--- config.mk ---
export PLATFORM = asap7
export DESIGN_NAME = d_jump_resolve_btb
export DESIGN_NICKNAME = d
export VERILOG_FILES = /design/src/rtl/d_jump_resolve_btb.sv
export SDC_FILE = /design/constraint.sdc
export NUM_CORES = 1
export LEC_CHECK = 0
export BUFFER_PORTS_ARGS = -buffer_cell BUFx2_ASAP7_75t_R
export CAP_MARGIN = 20
export CORE_MARGIN = 3
export CORE_UTILIZATION = 62
export CORNER = TC
export DETAILED_ROUTE_END_ITERATION = 10
export PLACE_DENSITY = 0.91
export SLEW_MARGIN = 20
export SYNTH_ARGS = -nofsm -noshare
export SYNTH_HDL_FRONTEND = slang
export SYNTH_SLANG_ARGS = --single-unit
--- constraint.sdc ---
# times in ps, capacitances in fF
create_clock -name clk -period 630 [get_ports clk]
set_input_delay 126 -clock clk [delete_from_list [all_inputs] [get_ports clk]]
set_output_delay 126 -clock clk [all_outputs]
set_load 0.5 [all_outputs]
--- src/rtl/d_jump_resolve_btb.sv ---
// Decode-stage control-transfer resolver with a direct-mapped BTB of
// 2-bit saturating counters and a held valid/ready redirect to Fetch.
//
// Optional build macro: D_JUMP_PERF_CNT_EN adds live perf_ctl / perf_misp
// counters; without it both ports read 0 and no counter flops exist.
//
// Ports:
//   clk, reset        clock, asynchronous active-high reset
//   pc_f              fetch PC used for the combinational BTB lookup
//   pred_taken_f      entry valid & tag hit & counter MSB
//   pred_target_f     target stored in the looked-up entry
//   valid_d, stall_d  Decode holds an instruction / is stalled
//   pc_d              Decode PC
//   pred_taken_d      prediction carried down from Fetch
//   pred_target_d     predicted target carried down from Fetch
//   is_branch, br_cond  conditional branch and its outcome
//   j, jal, jr        unconditional transfers
//   target_d          resolved taken target
//   redirect_valid    redirect request to Fetch (held until accepted)
//   redirect_pc       redirect address (stable while pending)
//   redirect_ready    Fetch accepts the redirect
//   flush_f           valid & ready, one cycle on acceptance
//   hold_d            Decode hold while a redirect is pending
//   perf_ctl          resolved control instructions
//   perf_misp         mispredicts that raised a redirect
module d_jump_resolve_btb #(
    parameter int unsigned PC_W       = 32,
    parameter int unsigned BTB_DEPTH  = 16,
    parameter int unsigned DELAY_SLOT = 1
) (
    input  logic            clk,
    input  logic            reset,
    input  logic [PC_W-1:0] pc_f,
    output logic            pred_taken_f,
    output logic [PC_W-1:0] pred_target_f,
    input  logic            valid_d,
    input  logic            stall_d,
    input  logic [PC_W-1:0] pc_d,
    input  logic            pred_taken_d,
    input  logic [PC_W-1:0] pred_target_d,
    input  logic            is_branch,
    input  logic            br_cond,
    input  logic            j,
    input  logic            jal,
    input  logic            jr,
    input  logic [PC_W-1:0] target_d,
    output logic            redirect_valid,
    output logic [PC_W-1:0] redirect_pc,
    input  logic            redirect_ready,
    output logic            flush_f,
    output logic            hold_d,
    output logic [31:0]     perf_ctl,
    output logic [31:0]     perf_misp
);

    localparam int unsigned IDX_W  = $clog2(BTB_DEPTH);
    localparam int unsigned TAG_W  = PC_W - IDX_W - 2;
    localparam int unsigned FT_OFS = (DELAY_SLOT != 0) ? 8 : 4;

    typedef enum logic {
        IDLE = 1'b0,
        PEND = 1'b1
    } state_t;

    state_t state_q, state_d;

    // BTB storage: valid/ctr are reset, tag/target are plain data
    logic [BTB_DEPTH-1:0] btb_valid;
    logic [1:0]           btb_ctr [BTB_DEPTH];
    logic [TAG_W-1:0]     btb_tag [BTB_DEPTH];
    logic [PC_W-1:0]      btb_tgt [BTB_DEPTH];

    logic [IDX_W-1:0] idx_f, idx_d;
    logic [TAG_W-1:0] tag_f, tag_d;

    logic            res, ctl, jump, act_taken, pred_ok;
    logic            misp, hit_d, wr_en, inv_en, load_redir;
    logic [PC_W-1:0] ft, misp_pc;
    logic [1:0]      cur_ctr, new_ctr;

    // Word-aligned PCs: the low two bits never take part in indexing
    logic unused_pc_bits;
    assign unused_pc_bits = ^{pc_f[1:0], pc_d[1:0]};

    assign idx_f = pc_f[IDX_W+1:2];
    assign tag_f = pc_f[PC_W-1:IDX_W+2];
    assign idx_d = pc_d[IDX_W+1:2];
    assign tag_d = pc_d[PC_W-1:IDX_W+2];

    // Fetch lookup sees pre-write contents on a same-index D write
    assign pred_taken_f  = btb_valid[idx_f] & (btb_tag[idx_f] == tag_f) & btb_ctr[idx_f][1];
    assign pred_target_f = btb_tgt[idx_f];

    assign hold_d         = (state_q == PEND);
    assign redirect_valid = (state_q == PEND);
    assign flush_f        = redirect_valid & redirect_ready;

    assign res       = valid_d & ~stall_d & ~hold_d;
    assign jump      = j | jal | jr;
    assign ctl       = is_branch | jump;
    assign act_taken = jump | (is_branch & br_cond);
    assign ft        = pc_d + PC_W'(FT_OFS);
    assign pred_ok   = pred_taken_d & (pred_target_d == target_d);

    // Mispredict detection and redirect address
    always_comb begin
        misp    = 1'b0;
        misp_pc = '0;
        if (act_taken && !pred_ok) begin
            misp    = 1'b1;
            misp_pc = target_d;
        end else if (!act_taken && pred_taken_d) begin
            misp    = 1'b1;
            misp_pc = ft;
        end
    end

    // Training: saturating update on tag hit, type-based seed on miss
    always_comb begin
        cur_ctr = btb_ctr[idx_d];
        hit_d   = btb_valid[idx_d] & (btb_tag[idx_d] == tag_d);
        new_ctr = 2'd0;
        if (hit_d) begin
            if (act_taken) new_ctr = (cur_ctr == 2'd3) ? 2'd3 : 2'(cur_ctr + 2'd1);
            else           new_ctr = (cur_ctr == 2'd0) ? 2'd0 : 2'(cur_ctr - 2'd1);
        end else begin
            if (jump)           new_ctr = 2'd3;
            else if (act_taken) new_ctr = 2'd2;
            else                new_ctr = 2'd1;
        end
        wr_en  = res & ctl;
        inv_en = res & ~ctl & pred_taken_d;
    end

    // BTB valid bits and counters
    always_ff @(posedge clk or posedge reset) begin
        if (reset) begin
            btb_valid <= '0;
            for (int i = 0; i < int'(BTB_DEPTH); i++) btb_ctr[i] <= 2'd0;
        end else if (wr_en) begin
            btb_valid[idx_d] <= 1'b1;
            btb_ctr[idx_d]   <= new_ctr;
        end else if (inv_en) begin
            btb_valid[idx_d] <= 1'b0;
        end
    end

    // BTB tag and target payload
    always_ff @(posedge clk) begin
        if (wr_en) begin
            btb_tag[idx_d] <= tag_d;
            btb_tgt[idx_d] <= target_d;
        end
    end

    // Redirect FSM state register
    always_ff @(posedge clk or posedge reset) begin
        if (reset) state_q <= IDLE;
        else       state_q <= state_d;
    end

    // Redirect FSM next-state
    always_comb begin
        state_d    = state_q;
        load_redir = 1'b0;
        case (state_q)
            IDLE: if (res && misp) begin
                state_d    = PEND;
                load_redir = 1'b1;
            end
            PEND: if (redirect_ready) state_d = IDLE;
            default: state_d = IDLE;
        endcase
    end

    // Redirect address, captured on the resolve edge
    always_ff @(posedge clk or posedge reset) begin
        if (reset)           redirect_pc <= '0;
        else if (load_redir) redirect_pc <= misp_pc;
    end

`ifdef D_JUMP_PERF_CNT_EN
    logic [31:0] ctl_cnt_q, misp_cnt_q;

    // Performance counters, wrapping modulo 2^32
    always_ff @(posedge clk or posedge reset) begin
        if (reset) begin
            ctl_cnt_q  <= '0;
            misp_cnt_q <= '0;
        end else begin
            if (wr_en)      ctl_cnt_q  <= 32'(ctl_cnt_q + 32'd1);
            if (load_redir) misp_cnt_q <= 32'(misp_cnt_q + 32'd1);
        end
    end

    assign perf_ctl  = ctl_cnt_q;
    assign perf_misp = misp_cnt_q;
`else
    assign perf_ctl  = '0;
    assign perf_misp = '0;
`endif

endmodule

--- asap7_excerpts/config.mk ---
# Some lines of asap7/config.mk
# The design's config.mk overrides what is set with ?=.
export DONT_USE_CELLS          = *x1p*_ASAP7* *xp*_ASAP7*
export DONT_USE_CELLS          += SDF* ICG*
export IO_PLACER_H             ?= M4
export IO_PLACER_V             ?= M5
export PLACE_DENSITY ?= 0.60
export MIN_ROUTING_LAYER       ?= M2
export MIN_CLK_ROUTING_LAYER   ?= M4
export MAX_ROUTING_LAYER       ?= M7
--- asap7_excerpts/tech.lef ---
# Some lines of asap7/lef/asap7_tech_1x_201209.lef
LAYER M2
  TYPE ROUTING ;
  DIRECTION HORIZONTAL ;
  WIDTH 0.018 ;
  PITCH 0.045 0.036 ;
END M2
LAYER M3
  TYPE ROUTING ;
  DIRECTION VERTICAL ;
  PITCH 0.036 ;
  WIDTH 0.018 ;
END M3
LAYER M4
  TYPE ROUTING ;
  DIRECTION HORIZONTAL ;
  PITCH 0.048 ;
  WIDTH 0.024 ;
END M4
LAYER M5
  TYPE ROUTING ;
  DIRECTION VERTICAL ;
  PITCH 0.048 ;
  WIDTH 0.024 ;
END M5
LAYER M6
  TYPE ROUTING ;
  DIRECTION HORIZONTAL ;
  PITCH 0.064 ;
  WIDTH 0.032 ;
END M6
LAYER M7
  TYPE ROUTING ;
  DIRECTION VERTICAL ;
  PITCH 0.064 ;
  WIDTH 0.032 ;
  TYPE ROUTING ;
  DIRECTION VERTICAL ;
END M7
# Some lines of asap7/lef/asap7sc7p5t_28_R_1x_220121a.lef
SITE asap7sc7p5t
  CLASS CORE ;
  SIZE 0.054 BY 0.270 ;
END asap7sc7p5t
--- asap7_excerpts/setRC.tcl ---
# Some lines of asap7/setRC.tcl
# kohm/um and fF/um, for estimates until the routed wires are extracted.
set_layer_rc -layer M2 -resistance 4.62311E-02 -capacitance 1.84542E-01
set_layer_rc -layer M3 -resistance 3.63251E-02 -capacitance 1.53955E-01
set_layer_rc -layer M4 -resistance 2.03083E-02 -capacitance 1.89434E-01
set_layer_rc -layer M5 -resistance 1.93005E-02 -capacitance 1.71593E-01
set_layer_rc -layer M6 -resistance 1.18619E-02 -capacitance 1.76146E-01
set_layer_rc -layer M7 -resistance 1.25311E-02 -capacitance 1.47030E-01
set_wire_rc -signal -resistance 3.23151E-02 -capacitance 1.73323E-01
set_wire_rc -clock -resistance 5.13971E-02 -capacitance 1.44549E-01
--- asap7_excerpts/cells.lib ---
/* Excerpt of the cell library that the flow read, with its values unchanged. It holds, for a
   selection of cell families, the type with the most instances after synthesis (run 1). Some cells
   of the worst setup path after synthesis (run 1) are included. Some of that path's arcs have their
   delay table, in full. Of an arc's conditions, only those that set its delay on the path are kept.
   The other tables are samples, cut to their first index points. Units and nominal conditions, the
   same in each file, are given once. Other cells, attributes and tables are omitted. */
/* asap7/lib/NLDM/asap7sc7p5t_AO_RVT_TT_nldm_211120.lib.gz */
library (asap7sc7p5t_AO_RVT_TT_nldm_211120) {
  delay_model : table_lookup;
  capacitive_load_unit (1,ff);
  leakage_power_unit : "1pW";
  time_unit : "1ps";
  voltage_unit : "1V";
  nom_temperature : 25;
  nom_voltage : 0.7;
  operating_conditions (PVT_0P7V_25C) {
    process : 1;
    temperature : 25;
    voltage : 0.7;
  }
  power_lut_template (power_template_7x7_x1) {
    variable_1 : input_transition_time;
    variable_2 : total_output_net_capacitance;
  }
  cell (AO21x1_ASAP7_75t_R) {
    area : 0.08748;
    leakage_power () {
      value : 121.333;
    }
    pin (Y) {
      direction : output;
      function : "(A1 * A2) + (B)";
      max_capacitance : 46.08;
      internal_power () {
        related_pin : "B";
        when : "(!A1 * !A2)";
        rise_power (power_template_7x7_x1) {
          index_1 ("5, 10, 20");
          index_2 ("0.72, 1.44, 2.88");
          values ( \
            "0.101072, 0.105126, 0.108445", \
            "0.096912, 0.100737, 0.104178", \
            "0.092836, 0.0960597, 0.100402" \
          );
        }
      }
    }
    pin (A1) {
      direction : input;
      capacitance : 0.556025;
      rise_capacitance : 0.556025;
      fall_capacitance : 0.547479;
    }
    pin (A2) {
      direction : input;
      capacitance : 0.57002;
      rise_capacitance : 0.57002;
      fall_capacitance : 0.56961;
    }
    pin (B) {
      direction : input;
      capacitance : 0.570737;
      rise_capacitance : 0.56451;
      fall_capacitance : 0.570737;
    }
  }
}
/* asap7/lib/NLDM/asap7sc7p5t_INVBUF_RVT_TT_nldm_220122.lib.gz */
library (asap7sc7p5t_INVBUF_RVT_TT_nldm_211120) {
  lu_table_template (delay_template_7x7_x1) {
    variable_1 : input_net_transition;
    variable_2 : total_output_net_capacitance;
  }
  cell (BUFx2_ASAP7_75t_R) {
    area : 0.0729;
    leakage_power () {
      value : 136.426;
    }
    pin (Y) {
      direction : output;
      function : "A";
      max_capacitance : 92.16;
    }
    pin (A) {
      direction : input;
      capacitance : 0.534279;
      rise_capacitance : 0.534279;
      fall_capacitance : 0.53423;
    }
  }
  cell (INVx1_ASAP7_75t_R) {
    area : 0.04374;
    leakage_power () {
      value : 51.1588;
    }
    pin (Y) {
      direction : output;
      function : "!A";
      max_capacitance : 46.08;
      timing () {
        related_pin : "A";
        timing_sense : negative_unate;
        timing_type : combinational;
        cell_rise (delay_template_7x7_x1) {
          index_1 ("5, 10, 20, 40, 80, 160, 320");
          index_2 ("0.72, 1.44, 2.88, 5.76, 11.52, 23.04, 46.08");
          values ( \
            "6.90715, 9.84125, 15.5755, 26.9756, 49.6911, 95.0852, 185.841", \
            "8.69936, 11.6159, 17.3129, 28.738, 51.4415, 96.774, 187.526", \
            "11.5932, 15.2686, 21.1646, 32.4575, 55.0418, 100.506, 191.151", \
            "15.6899, 20.6986, 28.2361, 39.9619, 62.513, 107.798, 198.791", \
            "21.0838, 28.1233, 38.7407, 54.3196, 77.9532, 123.03, 213.516", \
            "28.5652, 38.3047, 53.061, 74.7708, 106.1, 154.007, 243.749", \
            "38.8422, 52.0426, 72.259, 102.852, 146.785, 210.057, 305.864" \
          );
        }
      }
    }
    pin (A) {
      direction : input;
      capacitance : 0.619928;
      rise_capacitance : 0.619928;
      fall_capacitance : 0.619647;
    }
  }
}
/* asap7/lib/NLDM/asap7sc7p5t_SEQ_RVT_TT_nldm_220123.lib */
library (asap7sc7p5t_SEQ_RVT_TT_nldm_220123) {
  power_lut_template (passive_power_template_7x1) {
    variable_1 : input_transition_time;
  }
  cell (DFFHQNx1_ASAP7_75t_R) {
    area : 0.2916;
    leakage_power () {
      value : 229.737;
    }
    pin (QN) {
      direction : output;
      function : "IQN";
      max_capacitance : 46.08;
    }
    pin (CLK) {
      direction : input;
      capacitance : 0.474736;
      rise_capacitance : 0.474467;
      fall_capacitance : 0.474736;
      internal_power () {
        when : "(!D * !QN)";
        fall_power (passive_power_template_7x1) {
          index_1 ("5, 10, 20");
          values ( \
            "0.573837, 0.570405, 0.564506" \
          );
        }
      }
    }
    pin (D) {
      direction : input;
      capacitance : 0.558822;
      rise_capacitance : 0.558822;
      fall_capacitance : 0.555706;
    }
    ff (IQN,IQNN) {
      clocked_on : "CLK";
      next_state : "!D";
    }
  }
}
/* asap7/lib/NLDM/asap7sc7p5t_SIMPLE_RVT_TT_nldm_211120.lib.gz */
library (asap7sc7p5t_SIMPLE_RVT_TT_nldm_211120) {
  lu_table_template (delay_template_7x7_x1) {
    variable_1 : input_net_transition;
    variable_2 : total_output_net_capacitance;
  }
  cell (NAND2x1_ASAP7_75t_R) {
    area : 0.08748;
    leakage_power () {
      value : 91.2355;
    }
    pin (Y) {
      direction : output;
      function : "(!A) + (!B)";
      max_capacitance : 46.08;
    }
    pin (A) {
      direction : input;
      capacitance : 0.990183;
      rise_capacitance : 0.990183;
      fall_capacitance : 0.953971;
    }
    pin (B) {
      direction : input;
      capacitance : 0.990331;
      rise_capacitance : 0.988843;
      fall_capacitance : 0.990331;
    }
  }
  cell (OR3x1_ASAP7_75t_R) {
    area : 0.08748;
    pin (Y) {
      direction : output;
      function : "(A) + (B) + (C)";
      max_capacitance : 46.08;
      timing () {
        related_pin : "C";
        timing_sense : positive_unate;
        timing_type : combinational;
        cell_fall (delay_template_7x7_x1) {
          index_1 ("5, 10, 20, 40, 80, 160, 320");
          index_2 ("0.72, 1.44, 2.88, 5.76, 11.52, 23.04, 46.08");
          values ( \
            "27.9606, 31.5357, 37.4773, 47.77, 66.8839, 104.335, 178.991", \
            "29.074, 32.6708, 38.621, 48.8835, 68.0187, 105.477, 180.134", \
            "31.1625, 34.7543, 40.6799, 50.9759, 70.111, 107.56, 182.219", \
            "34.8504, 38.4776, 44.4442, 54.7112, 73.8859, 111.315, 185.969", \
            "40.131, 43.9123, 50.0861, 60.5315, 79.814, 117.305, 191.944", \
            "47.9471, 51.9898, 58.5046, 69.3361, 88.8213, 126.511, 201.259", \
            "60.1479, 64.6324, 71.6151, 82.9485, 102.859, 140.383, 215.225" \
          );
        }
      }
    }
    pin (A) {
      direction : input;
      capacitance : 0.591509;
      rise_capacitance : 0.591509;
      fall_capacitance : 0.589412;
    }
    pin (B) {
      direction : input;
      capacitance : 0.553062;
      rise_capacitance : 0.541743;
      fall_capacitance : 0.553062;
    }
    pin (C) {
      direction : input;
      capacitance : 0.553348;
      rise_capacitance : 0.540973;
      fall_capacitance : 0.553348;
    }
  }
  cell (XOR2x2_ASAP7_75t_R) {
    area : 0.16038;
    pin (Y) {
      direction : output;
      function : "(A * !B) + (!A * B)";
      max_capacitance : 92.16;
      timing () {
        related_pin : "B";
        timing_sense : positive_unate;
        timing_type : combinational;
        when : "!A";
        cell_fall (delay_template_7x7_x1) {
          index_1 ("5, 10, 20, 40, 80, 160, 320");
          index_2 ("1.44, 2.88, 5.76, 11.52, 23.04, 46.08, 92.16");
          values ( \
            "26.3163, 29.9413, 35.8471, 46.0976, 65.2589, 102.847, 177.77", \
            "27.651, 31.2675, 37.1848, 47.4353, 66.589, 104.188, 179.11", \
            "30.3008, 33.9203, 39.8273, 50.0869, 69.2423, 106.842, 181.77", \
            "35.2004, 38.8317, 44.7506, 55.0237, 74.188, 111.751, 186.679", \
            "42.8682, 46.6986, 52.813, 63.2617, 82.516, 120.114, 195.041", \
            "54.2925, 58.3857, 64.789, 75.5366, 94.9384, 132.657, 207.524", \
            "70.1534, 74.7262, 81.6988, 92.8974, 112.552, 150.291, 225.404" \
          );
        }
      }
    }
    pin (A) {
      direction : input;
      capacitance : 0.920837;
      rise_capacitance : 0.839147;
      fall_capacitance : 0.920837;
    }
    pin (B) {
      direction : input;
      capacitance : 0.972031;
      rise_capacitance : 0.972031;
      fall_capacitance : 0.964337;
    }
  }
}
# --- Cells and area after synthesis (run 1), for the excerpt's cell types ---
synth_cells_by_type:
  columns: ["cell_type", "count", "total_area_um2"]
  rows:
  - ["AO21x1", 1180, 103.226]
  - ["DFFHQNx1", 928, 270.605]
  - ["NAND2x1", 711, 62.198]
  - ["BUFx2", 666, 48.551]
  - ["INVx1", 633, 27.687]
  - ["OR3x1", 264, 23.095]
  - ["XOR2x2", 35, 5.613]
  - ["other types (42)", 2434, 275.270]
  - ["total", 6851, 816.247]

# --- Slew, load and delay along the worst setup path after synthesis (run 1) ---
# OpenSTA, ideal clock, no wires.
synth_launch:
  kind: "input port to output port"
  input_arrival_ps: 126.0
synth_path_arcs:
  columns: ["cell_type", "arc", "edge_in_out", "in_slew_ps", "fanout", "output_load_fF", "arc_delay_ps", "t_out_ps"]
  rows:
  - ["BUFx2", "A to Y", "rise to rise", 0.0, 7, 3.83, 20.7, 146.7]
  - ["BUFx2", "A to Y", "rise to rise", 20.7, 10, 5.80, 31.8, 178.5]
  - ["BUFx2", "A to Y", "rise to rise", 29.1, 10, 9.89, 42.4, 220.9]
  - ["NAND2x1", "B to Y", "rise to fall", 46.9, 1, 0.40, 11.5, 232.4]
  - ["OA211x2", "C to Y", "fall to fall", 13.6, 1, 0.55, 37.4, 269.8]
  - ["OR3x1", "C to Y", "fall to fall", 12.5, 1, 0.39, 27.9, 297.7]
  - ["OA211x2", "B to Y", "fall to fall", 9.9, 1, 0.57, 34.4, 332.1]
  - ["AO21x1", "B to Y", "fall to fall", 12.6, 1, 0.96, 23.8, 355.8]
  - ["XOR2x2", "B to Y", "fall to fall", 11.6, 1, 0.51, 25.7, 381.6]
  - ["OR5x1", "E to Y", "fall to fall", 8.8, 1, 0.62, 45.6, 427.2]
  - ["INVx1", "A to Y", "fall to rise", 15.4, 1, 0.55, 9.5, 436.7]
  - ["AND4x1", "C to Y", "rise to rise", 10.0, 1, 0.50, 28.9, 465.6]
synth_path_end:
  arrival_ps: 465.6
  required_ps: 504.0
  slack_ps: 38.4

==> flow_summary.ini, run 1 <==
[clocking]
clock_sinks = 1009
cts_tree = done
htree_levels = 2
root_buffer = BUFx8
ctsHoldBuffers = 0
clock_path_buffers = 3
clock_latency_ps = 119
cts_made_buffers = 52
clkTransAtPathRegs_ps = 20

[critical_path]
cp_max_fo = 95
worstSetupStartpointType = input port
cp.required_ps = 504
path_common_cell = BUFx12f
slowest_delay_ps = 99
cp.arrival_ps = 523
crit_type = in2out
critPathBufInv = 4
cp_top_family = compound AO/OA/AOI/OAI gates
cp_cell_sequence = BUFx12f > BUFx12f > BUFx6f > OA211x2 > OR3x1 > AND3x1 > AO21x1 > BUFx2
slowest_stage = OA211x2
cp-end-kind = output port

[timing]
max_freq_mhz = 1540
fin_worst_hold_slack_ps = 16.3
fin_crit_sh = 1.03
finalSetupViolations = 10
fin_crit_ps = 649
tightest_slew_ps = 322
rsz0062_at_grt = true
final-hold-violation-count = 0
slew_headroom = -0.00672
finClkSkew_ps = 15.8
drv_slew = 3
worst_slack_ps = -19.1

[floorplanning]
coreArea_mm2 = 0.00130
start_util = 0.627
die_w_um = 42.3
die_h_um = 42.3
boundaryPins = 271
rows = 133
die-area_mm2 = 0.00179

[grt]
grt_util_all_layers = 0.148
grt_max_degree = 96
grt_first_pass_wirelength_mm = 33.1
grt-ovfl-total = 0
grt_pass1_vias = 55634

[pwr]
ir_drop_mv = 3.75
p_sw_frac = 0.288
finalPower_uw = 5980
clkPwrFrac = 0.241
p_switching_uw = 1720
pwr-share-seq = 0.472
p_per_area_mw_per_mm2 = 7010
power.internal_uw = 4260
leakage_uw = 0.732
combPwrFrac = 0.287

[hold_path]
min_path_type = in2reg

[drt]
drc = 0
wl_per_cell_um = 3.25
vias_per_cell = 8.89
drt_first_iter_violations = 2230
vias = 64058
firstDrtPassIters = 5
drt-total-wl_mm = 23.4
ant_nets = 0

[yosys]
synth_cell_types = 49
synth_xor_xnor_area_share = 0.0175
ys_top_cells_by_count = 1180 x AO21x1, 928 x DFFHQNx1, 711 x NAND2x1
synth-seq-area-share = 0.369
synth-compound-area-share = 0.267
yosys.area.top_type_share = 0.332
synthMostInstantiatedCell = AO21x1
synth-seq-cells = 1009
synth_comb_area_leader = compound AO/OA/AOI/OAI gates
synthFlopType = DFFHQNx1
syn_area_um2 = 816
synth_top_area_cell = DFFHQNx1
netlist_top_cells_area = DFFHQNx1 33%, AO21x1 13%, OA211x2 8.6%
yosys_warnings = 1
synthCells = 6851
synth_fa_ha_area_frac = 0
synth.avg_cell_area_um2 = 0.119
yosys.area_share.simple = 0.248
synthArstFlopShare = 0.0803

[layout]
areaGrowthSynthToFinish_pct = 4.62
num_antenna_cells = 0
drive_gt1_frac = 0.301
final_nets = 6965

[run_status]
violations = slew limit, setup timing
outcome = finished with violations

[placement]
routabilityCongestion = 0.651
io_buffer_count = 204
dp_hpwl_mm = 15.4

[flow_run]
drv_cap = 0
-- cell usage in the layout, fill, tap and decap left out, types with 26 or more instances in the layout --
master       instances
AND2x2             555
AND3x1             126
AO21x1            1177
AO221x1             27
AO32x1              26
BUFx16f             49
BUFx2              203
BUFx3              164
BUFx6f              69
DFFASRHQNx1         81
DFFHQNx1           928
INVx1              628
NAND2x1            708
NOR2x1             504
OA211x2            604
OA21x2             171
OAI21x1             30
OR3x1              264
OR4x1               44
TIEHIx1             81
TIELOx1             64
XNOR2x2             53
XOR2x2              35
-- repair_timing --
item	CTS	global route
setup buffers	2	5
resized for setup	31	46
setup endpoints to repair	1	4
pin swaps	3	16
gates cloned	4	6
-- cell type report --
type / count / area (um2)
fill: 5915 / 447
multi-input combinational: 4504 / 435
sequential: 1009 / 301
timing repair buffer: 480 / 49.4
inverter: 634 / 28.0
clock buffer: 80 / 21.7
tap: 333 / 9.71
tie: 145 / 6.34
clock inverter: 18 / 2.64
-- layer usage --
metal / global-route usage / routed length, um / vias to the layer above
M1: - / - / 22624
M2: 0.302 / 5890 / 33109
M3: 0.303 / 11100 / 7077
M4: 0.0513 / 4610 / 1176
M5: 0.0636 / 1720 / 64
M6: 0 / 66 / 8
M7: 0.000553 / 13 / -
-- flip-flops by register name, summed over array words and instances (netlist names) --
name         cells
btb_tag        416
btb_tgt        512
redirect_pc     32
btb_ctr         32
hold_d           1
btb_valid       16
-- through the flow --
| stage | setup slack [ps] | TNS, ps | area (um2) | utilization | instances |
|---|---|---|---|---|---|
| global route | -5.70 | -21.6 | 854 | 0.656 | 7203 |
| global placement | -24.0 | -310 | 824 | 0.633 | 7088 |
| floorplan | 38.4 | 0 | 823 | - | 6994 |
| CTS | 0.0340 | 0 | 850 | 0.653 | 7192 |
| finish | -19.1 | -91.2 | 854 | 0.656 | 7203 |
| detailed placement | -22.7 | -431 | 824 | 0.633 | 7088 |
-- final timing paths --
path                                   from                           to  slack (ps)  cells past startpoint
setup / recovery                    pc_f[3]            pred_target_f[23]         -19                      8
hold / removal               redirect_ready             hold_d$_DFF_PP0_          16                      2
setup reg to reg           hold_d$_DFF_PP0_    btb_tag[15][15]$_DFFE_PP_         136                      7
hold reg to reg            hold_d$_DFF_PP0_             hold_d$_DFF_PP0_          61                      1
max in group asynchronous             reset      btb_ctr[19]$_DFFE_PP0P_         420                      3
min in group asynchronous             reset  redirect_pc[10]$_DFFE_PP0P_          61                      2
-- cells by family (layout without fill, tap and decap cells) --
group,Yosys count,count (layout)
AOI/OAI and AO/OA,2136,2136
xor gates and xnor gates,89,89
buffers and inverters,1336,1212
DFF,1009,1009
other,2,145
and+or+nand+nor,2279,2279
-- power by group through the flow --
stage                     combinational, uW  clock, uW  sequential (uW)
after floorplan                        1480          0             2860
after global placement                 1640          0             2880
after detailed placement               1670          0             2890
after CTS                              1680       1420             2830
after global routing                   1780       1480             2840
final                                  1720       1440             2830
Note: power is estimated with default switching activity, not from simulation.
==> inputs of run 2 (changes only) <==
Settings changed: CORE_ASPECT_RATIO set to 1.1.
==> run 2 against run 1 <==
Net effect: the run ends with setup timing unresolved; combinational power barely moved; fmax up 2.7%; routed wire length rose by 0.35%; sequential share of layout area fell by 0.18 points; utilization grew 0.077 points; critical path type unchanged.
==> flow_summary.ini, run 2 (synthesized netlist as in run 1, its figures left out) <==
[drt]
wl_m4_mm = 4.59
routedLengthm2_mm = 5.85
firstDrtPassIters = 7
dr_wl_m3_mm = 11.4
vias = 64358
ant_nets = 0
drt_first_iter_violations = 2105
vias_per_cell = 8.87
drt-total-wl_mm = 23.5
drc = 0
wl_per_cell_um = 3.24

[grt]
grtUsagem4 = 0.0487
grt_pass1_vias = 56132
grt_first_pass_wirelength_mm = 33.4
grt_use_m3 = 0.312
grt-ovfl-total = 0
grtUsagem2 = 0.305
busiest_layer = M3
grt_util_all_layers = 0.149
grt_max_degree = 90

[floorplanning]
rows = 140
boundaryPins = 271
die-area_mm2 = 0.00179
die_h_um = 44.1
die_w_um = 40.6
start_util = 0.625
coreArea_mm2 = 0.00131

[placement]
dp_hpwl_mm = 15.6
io_buffer_count = 204
routabilityCongestion = 0.660
placedCellCount = 7138

[timing]
tns_ps = -1.86
tightest_slew_ps = 240
final-hold-violation-count = 0
finClkSkew_ps = 13.7
fin_crit_sh = 1.00
slew_headroom = 0.250
rsz0062_at_grt = true
worst_slack_ps = -1.86
max_freq_mhz = 1580
finalSetupViolations = 1
drv_slew = 0
fin_crit_ps = 632

[critical_path]
cp.arrival_ps = 506
cp.required_ps = 504
cp_max_fo = 11
worstSetupStartpointType = input port
crit_type = in2out
ff2ff_path_depth = 11
cp-end-kind = output port
rrSetupSlack_ps = 150
timing.critical_path.from = pc_f[3]
worstReg2RegEnd = btb_ctr[2]$_DFFE_PP0P_
r2r_start = btb_tag[6][14]$_DFFE_PP_
crit_path_end = pred_taken_f

[clocking]
cts_made_buffers = 52
clkTransAtPathRegs_ps = 18
clock_path_buffers = 3
ctsHoldBuffers = 0
root_buffer = BUFx8
htree_levels = 2
clock_sinks = 1009
clock_latency_ps = 117
cts_tree = done

[layout]
multi_input_area_um2 = 435
num_antenna_cells = 0
reg_top3 = btb_tgt: 512 flops, btb_tag: 416 flops
utilization = 0.657
largest_register_ffs = 512
n_fill_cell = 5904
layout_commonest_cell = AO21x1
top_register = btb_tgt
drive_gt1_frac = 0.303
finalNonFillerCells = 7255
final_cell_mix = 1179 x AO21x1, 928 x DFFHQNx1, 711 x NAND2x1
final_nets = 7002
areaGrowthSynthToFinish_pct = 5.16
seqCellArea_um2 = 301

[pwr]
leakage_uw = 0.739
p_per_area_mw_per_mm2 = 6950
ir_drop_mv = 4.07

[run_status]
violations = setup timing
outcome = finished with violations

[flow_run]
drv_cap = 0

[hold_path]
min_path_type = in2reg
[run 2: changes by cell type in the layout (fill, tap and decap cells not counted), sizes merged]
cell     previous run  this run
BUF               560       601
INV               648       643
CKINVDC             4         2
[run 2: cell type report]
class,instances,share of cell area
inverters,634,0.0327
multi-input cells,4504,0.506
clock inverters,11,0.00194
tie cells,145,0.00739
flip-flops and latches,1009,0.351
clock buffers,84,0.0252
well taps,351,0.0119
repair buffers,517,0.0635
[run 2: routing by layer]
layer / up-vias / share of wire
M1: 22694 / -
M2: 33468 / 0.25
M3: 7098 / 0.49
M4: 1039 / 0.20
M5: 55 / 0.066
M6: 4 / 0.0038
M7: - / 0.00043
[run 2: repair_timing]
item | in CTS | in global routing
gates resized for setup | 36 | 29
hold endpoints to repair | 0 | 0
pin swaps | 3 | 12
cloned | 4 | 1
endpoints found under the setup margin | 1 | 7
setup buffers | 3 | 14
[run 2: how the worst min path moves through the flow]
stage,from,end,slack [ps],cells after the start
after floorplan,hold_d$_DFF_PP0_,hold_d$_DFF_PP0_,58,1
after global placement,hold_d$_DFF_PP0_,hold_d$_DFF_PP0_,59,1
after detailed placement,hold_d$_DFF_PP0_,hold_d$_DFF_PP0_,60,1
after CTS,redirect_ready,hold_d$_DFF_PP0_,11,2
after global routing,redirect_ready,hold_d$_DFF_PP0_,14,2
final,redirect_ready,hold_d$_DFF_PP0_,21,2
[run 2: where the power goes]
| part | switching [uW] | internal, uW | leakage, uW |
|---|---|---|---|
| Sequential | 282 | 2540 | 0.225 |
| Clock | 688 | 728 | 0.0349 |
| Combinational | 746 | 981 | 0.479 |
| Total | 1720 | 4250 | 0.739 |
[run 2: worst max-delay path: stages]
cell and delay [ps]:
BUFx12f 14, INVx8 19, BUFx6f 24, BUFx6f 20, OA211x2 35, OR3x1 29
AND3x1 22, OA21x2 26, AO21x1 21, AO221x1 33, OR5x1 43, INVx1 13
AND4x1 40, BUFx3 22
[run 2: through the flow]
step / hold WS (ps) / power, uW / area [um2] / worst slack, ps
3_3_place_gp: 59.4 / 4530 / 829 / -11.4
2_1_floorplan: 57.5 / 4340 / 823 / 38.4
5_1_grt: 14.0 / 6080 / 858 / -0.348
3_5_place_dp: 60.5 / 4570 / 829 / -12.7
4_1_cts: 11.3 / 5920 / 855 / 0.972
6_report: 20.7 / 5970 / 858 / -1.86
==> inputs of run 3 (changes only) <==
Settings changed: SKIP_CTS_REPAIR_TIMING set to 1, SLEW_MARGIN 20 to not set.
==> run 3 against run 2 <==
Net effect: the flow still finishes with violations (setup timing); register-to-register slack got worse by 5 ps; routed wire length about the same; first-iteration DRC count rose by 5.0%; die area did not move; largest cell class unchanged; largest power group unchanged.
==> flow_summary.ini, run 3 (synthesized netlist as in run 1, its figures left out) <==
[run_status]
outcome = finished with violations
violations = setup timing

[grt]
grt_max_degree = 90
grt_first_pass_wirelength_mm = 33.2
grt_pass1_vias = 55948
grt-ovfl-total = 0
grt_util_all_layers = 0.148

[timing]
slew_headroom = 0.260
fin_crit_ps = 654
max_freq_mhz = 1530
final-hold-violation-count = 0
drv_slew = 0
tightest_slew_ps = 237
finalSetupViolations = 9
finClkSkew_ps = 13.4
worst_slack_ps = -23.5
fin_crit_sh = 1.04

[floorplanning]
boundaryPins = 271
rows = 140
start_util = 0.625
die_w_um = 40.6
die_h_um = 44.1
die-area_mm2 = 0.00179
coreArea_mm2 = 0.00131

[drt]
vias = 64403
ant_nets = 0
firstDrtPassIters = 6
drt_first_iter_violations = 2211
drc = 0
wl_per_cell_um = 3.24
drt-total-wl_mm = 23.5
vias_per_cell = 8.88

[layout]
areaGrowthSynthToFinish_pct = 5.19
num_antenna_cells = 0
largest_register_ffs = 512
n_fill_cell = 5902
reg_top3 = btb_tgt: 512 flops, btb_tag: 416 flops
final_cell_mix = 1179 x AO21x1, 928 x DFFHQNx1, 710 x NAND2x1
top_register = btb_tgt
drive_gt1_frac = 0.303
final_nets = 7001
layout_commonest_cell = AO21x1
utilization = 0.657

[pwr]
leakage_uw = 0.739
p_per_area_mw_per_mm2 = 6950
ir_drop_mv = 4.07
finalPower_uw = 5970

[critical_path]
worstSetupStartpointType = input port
slowest_delay_ps = 70
ff2ff_path_depth = 11
cp_cell_sequence = BUFx12f > BUFx12f > BUFx12f > BUFx6f > BUFx24 > OA211x2 > OR3x1 > OA21x2 > AO21x1 > BUFx2
cp-end-kind = output port
cp.required_ps = 504
timing.critical_path.from = pc_f[2]
cp.arrival_ps = 528
slowest_stage = OA211x2
r2r_start = btb_tag[11][22]$_DFFE_PP_
rrSetupSlack_ps = 145
worstReg2RegEnd = btb_ctr[0]$_DFFE_PP0P_
cp_top_family = buffers and inverters
cp_max_fo = 80
path_common_cell = BUFx12f
critPathBufInv = 6
crit_type = in2out

[clocking]
cts_tree = done
htree_levels = 2
cts_made_buffers = 52
clock_sinks = 1009
root_buffer = BUFx8
clock_latency_ps = 116
clkTransAtPathRegs_ps = 18
clock_path_buffers = 3

[placement]
routabilityCongestion = 0.660
dp_hpwl_mm = 15.6
place_ws_ps = -12.7
io_buffer_count = 204

[hold_path]
hold_depth = 2
min_path_type = in2reg
hold_path.startpoint = redirect_ready
min_to = hold_d$_DFF_PP0_

[flow_run]
drv_cap = 0
run 3: worst max-delay path by stage:
stage                             to  depth (start not counted)
floorplan               pred_taken_f                         12
global placement        pred_taken_f                         13
detailed placement      pred_taken_f                         13
CTS                     pred_taken_f                         13
global route            pred_taken_f                         14
finish              pred_target_f[0]                         10
run 3: worst register-to-register path, stage delays in order (launching register included):
cell and delay, ps:
DFFHQNx1 69, NAND2x1 13, OA211x2 39, AOI21x1 20, AOI211x1 25, OR5x1 46
OR5x1 48, OR5x1 47, OR5x1 53, OR4x1 47, BUFx6f 30, AO31x2 33
run 3: area by class of cell:
type | instances | area, um2 | area share
clock buffers | 84 | 21.6 | 0.0252
clock inverters | 11 | 1.66 | 0.00194
inverters | 634 | 28.3 | 0.0329
multi-input cells | 4504 | 435 | 0.506
flip-flops and latches | 1009 | 301 | 0.351
well taps | 351 | 10.2 | 0.0119
tie cells | 145 | 6.34 | 0.00739
repair buffers | 516 | 54.5 | 0.0634
run 3: per-layer routing:
| metal | share of wire | GRT usage | routed length (um) | up-vias |
|---|---|---|---|---|
| M1 | - | - | - | 22692 |
| M2 | 0.25 | 0.304 | 5900 | 33625 |
| M3 | 0.49 | 0.312 | 11400 | 6994 |
| M4 | 0.19 | 0.0488 | 4560 | 1011 |
| M5 | 0.066 | 0.0569 | 1560 | 71 |
| M6 | 0.0030 | 0.000135 | 71 | 10 |
| M7 | 0.00026 | 0.000216 | 6 | - |
run 3: power breakdown:
part / internal (uW) / switching (uW)
sequential: 2540 / 282
combinational: 981 / 746
clock: 728 / 687
run 3: metrics by stage:
step | cells | hold slack [ps] | TNS, ps | cell area, um2
after global placement | 7138 | 59.4 | -128 | 829
after CTS | 7233 | 11.3 | -14.3 | 852
after floorplan | 6994 | 57.5 | 0 | 823
final | 7254 | 21.3 | -104 | 859
after global routing | 7254 | 14.0 | -0.900 | 859
after detailed placement | 7138 | 60.5 | -213 | 829
